===== config.mk =====
export PLATFORM = asap7
export DESIGN_NAME = spi_master_param
export DESIGN_NICKNAME = d
export VERILOG_FILES = /design/src/rtl/spi_master_param.sv
export SDC_FILE = /design/constraint.sdc
export NUM_CORES = 1
export LEC_CHECK = 0
export BUFFER_PORTS_ARGS = -buffer_cell BUFx2_ASAP7_75t_R
export CAP_MARGIN = 20
export CORE_MARGIN = 0.75
export CORE_UTILIZATION = 24
export CORNER = WC
export CTS_CLUSTER_DIAMETER = 25
export DETAILED_ROUTE_END_ITERATION = 8
export SLEW_MARGIN = 40
export SYNTH_ARGS = -nofsm -noshare
export SYNTH_HDL_FRONTEND = slang
export SYNTH_SLANG_ARGS = --single-unit

===== constraint.sdc =====
# times in ps, capacitances in fF
create_clock -name clk -period 1200 [get_ports clk]
set_input_delay 120 -clock clk [delete_from_list [all_inputs] [get_ports clk]]
set_output_delay 120 -clock clk [all_outputs]
set_load 1 [all_outputs]

===== src/rtl/spi_master_param.sv =====
// SPI master with run-time mode (CPOL/CPHA), compile-time width, clock divider and bit order.
// One transfer = SETUP (CLK_DIV cycles) + TX (2*DATA_W SCLK edges) + HOLD (CLK_DIV cycles).
module spi_master_param #(
  parameter int unsigned DATA_W    = 8,
  parameter int unsigned CLK_DIV   = 2,
  parameter int unsigned MSB_FIRST = 1
) (
  input  logic              clk,
  input  logic              rst_n,
  input  logic [DATA_W-1:0] tx_data,
  input  logic              tx_valid,
  output logic              tx_ready,
  input  logic [1:0]        mode,
  output logic [DATA_W-1:0] rx_data,
  output logic              rx_valid,
  output logic              busy,
  output logic              SCLK,
  output logic              CS,
  output logic              DO,
  input  logic              DI
);

  localparam int unsigned EdgeW = $clog2(2 * DATA_W) + 1;
  localparam int unsigned DivW  = $clog2(CLK_DIV + 1);
  localparam logic [EdgeW-1:0] LastEdge = EdgeW'(2 * DATA_W - 1);
  localparam logic [DivW-1:0]  DivLast  = DivW'(CLK_DIV - 1);

  typedef enum logic [1:0] {StIdle, StSetup, StTx, StHold} state_e;

  state_e             state_q, state_d;
  logic [DivW-1:0]    div_q;
  logic [EdgeW-1:0]   edge_q;
  logic               sclk_q;     // also holds the latched CPOL outside TX
  logic               cpha_q;
  logic               do_q;
  logic               ready_q;
  logic [DATA_W-1:0]  tx_sh_q;    // bits still to be presented on DO
  logic [DATA_W-1:0]  rx_sh_q;
  logic [DATA_W-1:0]  rx_data_q;
  logic               rx_valid_q;

  logic               accept;
  logic               div_done;
  logic               sclk_edge;
  logic               leading;
  logic [DATA_W-1:0]  rx_next;

  function automatic logic first_bit(input logic [DATA_W-1:0] w);
    return (MSB_FIRST != 0) ? w[DATA_W-1] : w[0];
  endfunction

  function automatic logic [DATA_W-1:0] drop_bit(input logic [DATA_W-1:0] w);
    return (MSB_FIRST != 0) ? (w << 1) : (w >> 1);
  endfunction

  // Handshake, divider terminal count and edge classification.
  always_comb begin
    accept    = tx_valid && tx_ready;
    div_done  = (div_q == DivLast);
    sclk_edge = (state_q == StTx) && div_done;
    leading   = ~edge_q[0];
    // First sampled bit ends up where the first transmitted bit came from.
    rx_next   = (MSB_FIRST != 0) ? {rx_sh_q[DATA_W-2:0], DI} : {DI, rx_sh_q[DATA_W-1:1]};
  end

  // State register.
  always_ff @(posedge clk or negedge rst_n) begin
    if (!rst_n) begin
      state_q <= StIdle;
    end else begin
      state_q <= state_d;
    end
  end

  // Next-state logic; the divider paces every phase.
  always_comb begin
    state_d = state_q;
    case (state_q)
      StIdle:  if (accept) state_d = StSetup;
      StSetup: if (div_done) state_d = StTx;
      StTx:    if (div_done && (edge_q == LastEdge)) state_d = StHold;
      StHold:  if (div_done) state_d = StIdle;
      default: state_d = StIdle;
    endcase
  end

  // Outputs decoded from state and datapath registers.
  always_comb begin
    tx_ready = ready_q && (state_q == StIdle);
    busy     = (state_q != StIdle);
    CS       = (state_q == StIdle);
    SCLK     = sclk_q;
    DO       = (state_q == StIdle) ? 1'b0 : do_q;
    rx_valid = rx_valid_q;
    rx_data  = rx_data_q;
  end

  // Holds tx_ready low until the first clock after reset release.
  always_ff @(posedge clk or negedge rst_n) begin
    if (!rst_n) begin
      ready_q <= 1'b0;
    end else begin
      ready_q <= 1'b1;
    end
  end

  // Counters, SCLK generation and the transmit shifter.
  always_ff @(posedge clk or negedge rst_n) begin
    if (!rst_n) begin
      div_q   <= '0;
      edge_q  <= '0;
      sclk_q  <= 1'b0;
      cpha_q  <= 1'b0;
      do_q    <= 1'b0;
      tx_sh_q <= '0;
    end else if (accept) begin
      div_q  <= '0;
      edge_q <= '0;
      sclk_q <= mode[1];
      cpha_q <= mode[0];
      if (mode[0]) begin
        // CPHA=1: first bit goes out on the first (leading) edge.
        tx_sh_q <= tx_data;
        do_q    <= 1'b0;
      end else begin
        // CPHA=0: first bit must be on DO before the first edge.
        tx_sh_q <= drop_bit(tx_data);
        do_q    <= first_bit(tx_data);
      end
    end else if (state_q != StIdle) begin
      div_q <= div_done ? '0 : div_q + DivW'(1);
      if (sclk_edge) begin
        sclk_q <= ~sclk_q;
        edge_q <= edge_q + EdgeW'(1);
        if (cpha_q ? leading : (!leading && (edge_q != LastEdge))) begin
          do_q    <= first_bit(tx_sh_q);
          tx_sh_q <= drop_bit(tx_sh_q);
        end
      end
    end
  end

  // Receive shifter and the completion pulse.
  always_ff @(posedge clk or negedge rst_n) begin
    if (!rst_n) begin
      rx_sh_q    <= '0;
      rx_data_q  <= '0;
      rx_valid_q <= 1'b0;
    end else begin
      rx_valid_q <= 1'b0;
      if (accept) begin
        rx_sh_q <= '0;
      end else if (sclk_edge && (leading != cpha_q)) begin
        rx_sh_q <= rx_next;
      end
      if ((state_q == StHold) && div_done) begin
        rx_valid_q <= 1'b1;
        rx_data_q  <= rx_sh_q;
      end
    end
  end

endmodule


==> impl_metrics.toml <==
[worst_setup_path]
critPathTopFamily = "flip-flops"
crit_path_top_delay_cell = "DFFASRHQNx1"
crit_fanout = 6
path_class = "reg -> out"
critPathArrivalTime_ps = 348
critPathMaxStageDelay_ps = 130
worst_setup_path_start_kind = "flop"
cp.required_ps = 1080
path_buf_inv = 2
path_cells = "NAND2x2 -> INVx3 -> AND2x2 -> BUFx2"
cp-end-kind = "output pin"

[final_layout]
diodes = 0
final_common_cell = "TIEHIx1"
drive_above_1_share_pct = 37.3
area_growth_pct = 22.0
nets = 268
fillers = 539
final_cell_mix = "TIEHIx1 (39), DFFASRHQNx1 (38), BUFx2 (26), INVx1 (24), NAND2x1 (17)"

[grt]
grt_pass1_vias = 1695
grt_pass1_wl_um = 787
grtUsageTotal_pct = 3.85
grt_overflow = 0
grt_max_degree = 39

[sta]
period_share_pct = 39.0
finalHoldViolations = 0
relSlewSlack_pct = 58.8
fin_worst_skew_ps = 5.17
post-route-min-period_ps = 468
fin_setup_tns_ps = 0
timing.fmax_mhz = 2130
setup_violations = 0
slew_violations = 0
worst_pin_slew_ps = 132
whs_ps = 32.8
layout_setup_ws_ps = 732
rsz0062_at_grt = "no"

[routing]
wl_m4_um = 34
via_per_inst = 5.64
postRouteAntennaNets = 0
drt-total-wl_um = 460
drc_errors = 0
wl_m3_um = 210
m2Wirelength_um = 208
initialDrtViolationCount = 62
num_vias = 1888
wl_per_cell_um = 1.37
first_pass_iters = 2

[run]
cap_violations = 0

[pwr]
power_leakage_nw = 314
ir_worst_vdd_uv = 1710
powerDensity_nw_per_um2 = 3760

[clock_tree]
cts_root_buf = "BUFx4"
h-tree-depth = 2
insertion_delay_ps = 80
numCtsBuffers = 5
tritoncts = "done"
cts_buffer_depth = 2
cts_resized = 0
postCtsSetupRepairBufs = 0
hold_buffers = 0
cts.reportedPaths.clkPinSlew_ps = 33
clock_sinks = 38

[placement]
hpwl_um = 344
gp_congestion = 0.516
portBuffers = 27
place_ws_ps = 751

[floorplanning]
start_util_pct = 24.6
pin_count = 28
rows = 40
die-area_um2 = 157
die_y_um = 12.5
core_um2 = 118
die-width_um = 12.5

[hold_path]
min_path_type = "in -> async"

[logic_synthesis]
synth_seq_area_share_pct = 49.4
ys_ff_latch = 38
netlist_area_um2 = 29.1
synth_area_per_cell_um2 = 0.155
postSynthCellCount = 188
yosysWarnings = 1
synth_cell_types = 31

[status]
status = "complete, no violations"
[cell usage after synthesis (all sizes together)]
cell type,instances,share of area (%)
AND2,12,3.6
AND3,5,1.5
AND4,7,2.8
AND5,1,0.40
AO21,4,1.2
AO211,1,0.80
AO221,1,0.50
AO32,2,0.80
AOI211,5,3.0
AOI221,2,1.4
BUF,15,4.7
DFFASRHQN,38,49
INV,25,3.9
NAND2,19,6.1
NAND3,1,0.55
NOR2,6,1.8
OA21,11,3.9
OA211,11,4.4
OAI21,4,1.6
OAI22,6,3.0
OR2,1,0.30
OR3,4,1.2
OR5,2,0.85
TIEHI,1,0.15
XNOR2,2,1.1
XOR2,2,1.1
[registers in the layout, summed over array words and instances, names as in the netlist]
| signal | flops |
|---|---|
| div_q | 2 |
| rx_sh_q | 8 |
| rx_valid | 1 |
| tx_sh_q | 8 |
| ready_q | 1 |
| rx_data | 8 |
| do_q | 1 |
| SCLK | 1 |
| cpha_q | 1 |
| edge_q | 5 |
| state_q | 2 |
[report_power, final]
| part | switching [mW] | internal, mW | leakage [nW] |
|---|---|---|---|
| logic | 0.0276 | 0.0309 | 214 |
| clock network | 0.00972 | 0.00862 | 13.7 |
| registers | 0.0103 | 0.0460 | 86.5 |
[layout make-up]
| class | instances | area, um2 | area share (%) |
|---|---|---|---|
| tie | 39 | 1.71 | 4.80 |
| sequential | 38 | 14.4 | 40.5 |
| clock buffer | 6 | 0.685 | 1.93 |
| multi-input combinational | 109 | 12.2 | 34.3 |
| inverter | 25 | 1.12 | 3.16 |
| timing repair buffer | 36 | 2.95 | 8.29 |
| tap | 80 | 2.33 | 6.56 |
| clock inverter | 2 | 0.146 | 0.410 |
[cells by family (layout without fill, tap and decap cells)]
family	after synthesis	after routing	synth area share, %
xor+xnor	4	4	2.20
other cells	1	39	0.150
buf+inv	40	69	8.51
flops	38	38	49.4
simple gates	58	58	19.1
compound gates	47	47	20.6
[layer usage]
metal,vias up,global-route usage (%),share of wire [%]
M7,-,0,0
M6,0,0,0
M5,0,0.674,1.3
M4,9,1.64,7.4
M3,80,6.99,46
M2,1071,9.65,45
M1,728,-,-
[path summary, 6_finish.rpt]
kind                            start          to  slack, ps  depth (start not counted)
max reg2reg                 edge_q[0]  rx_sh_q[1]        748                          5
max in group asynchronous       rst_n  rx_sh_q[5]       1089                          2
max                        state_q[1]    tx_ready        732                          4
min                             rst_n    rx_valid         33                          1
min reg2reg                rx_sh_q[7]  rx_sh_q[7]         87                          1
min in group clk           tx_data[0]  tx_sh_q[0]         74                          2
[per-stage QoR]
step / power, mW / area (um2) / std cells / utilization (%)
floorplan: 0.107 / 30.8 / 226 / -
global placement: 0.114 / 33.7 / 318 / 28.5
detailed placement: 0.116 / 34.4 / 325 / 29.0
CTS: 0.135 / 35.2 / 333 / 29.7
global route: 0.140 / 35.5 / 335 / 30.0
finish: 0.134 / 35.5 / 335 / 30.0
Power figures use the tool's default switching activity.
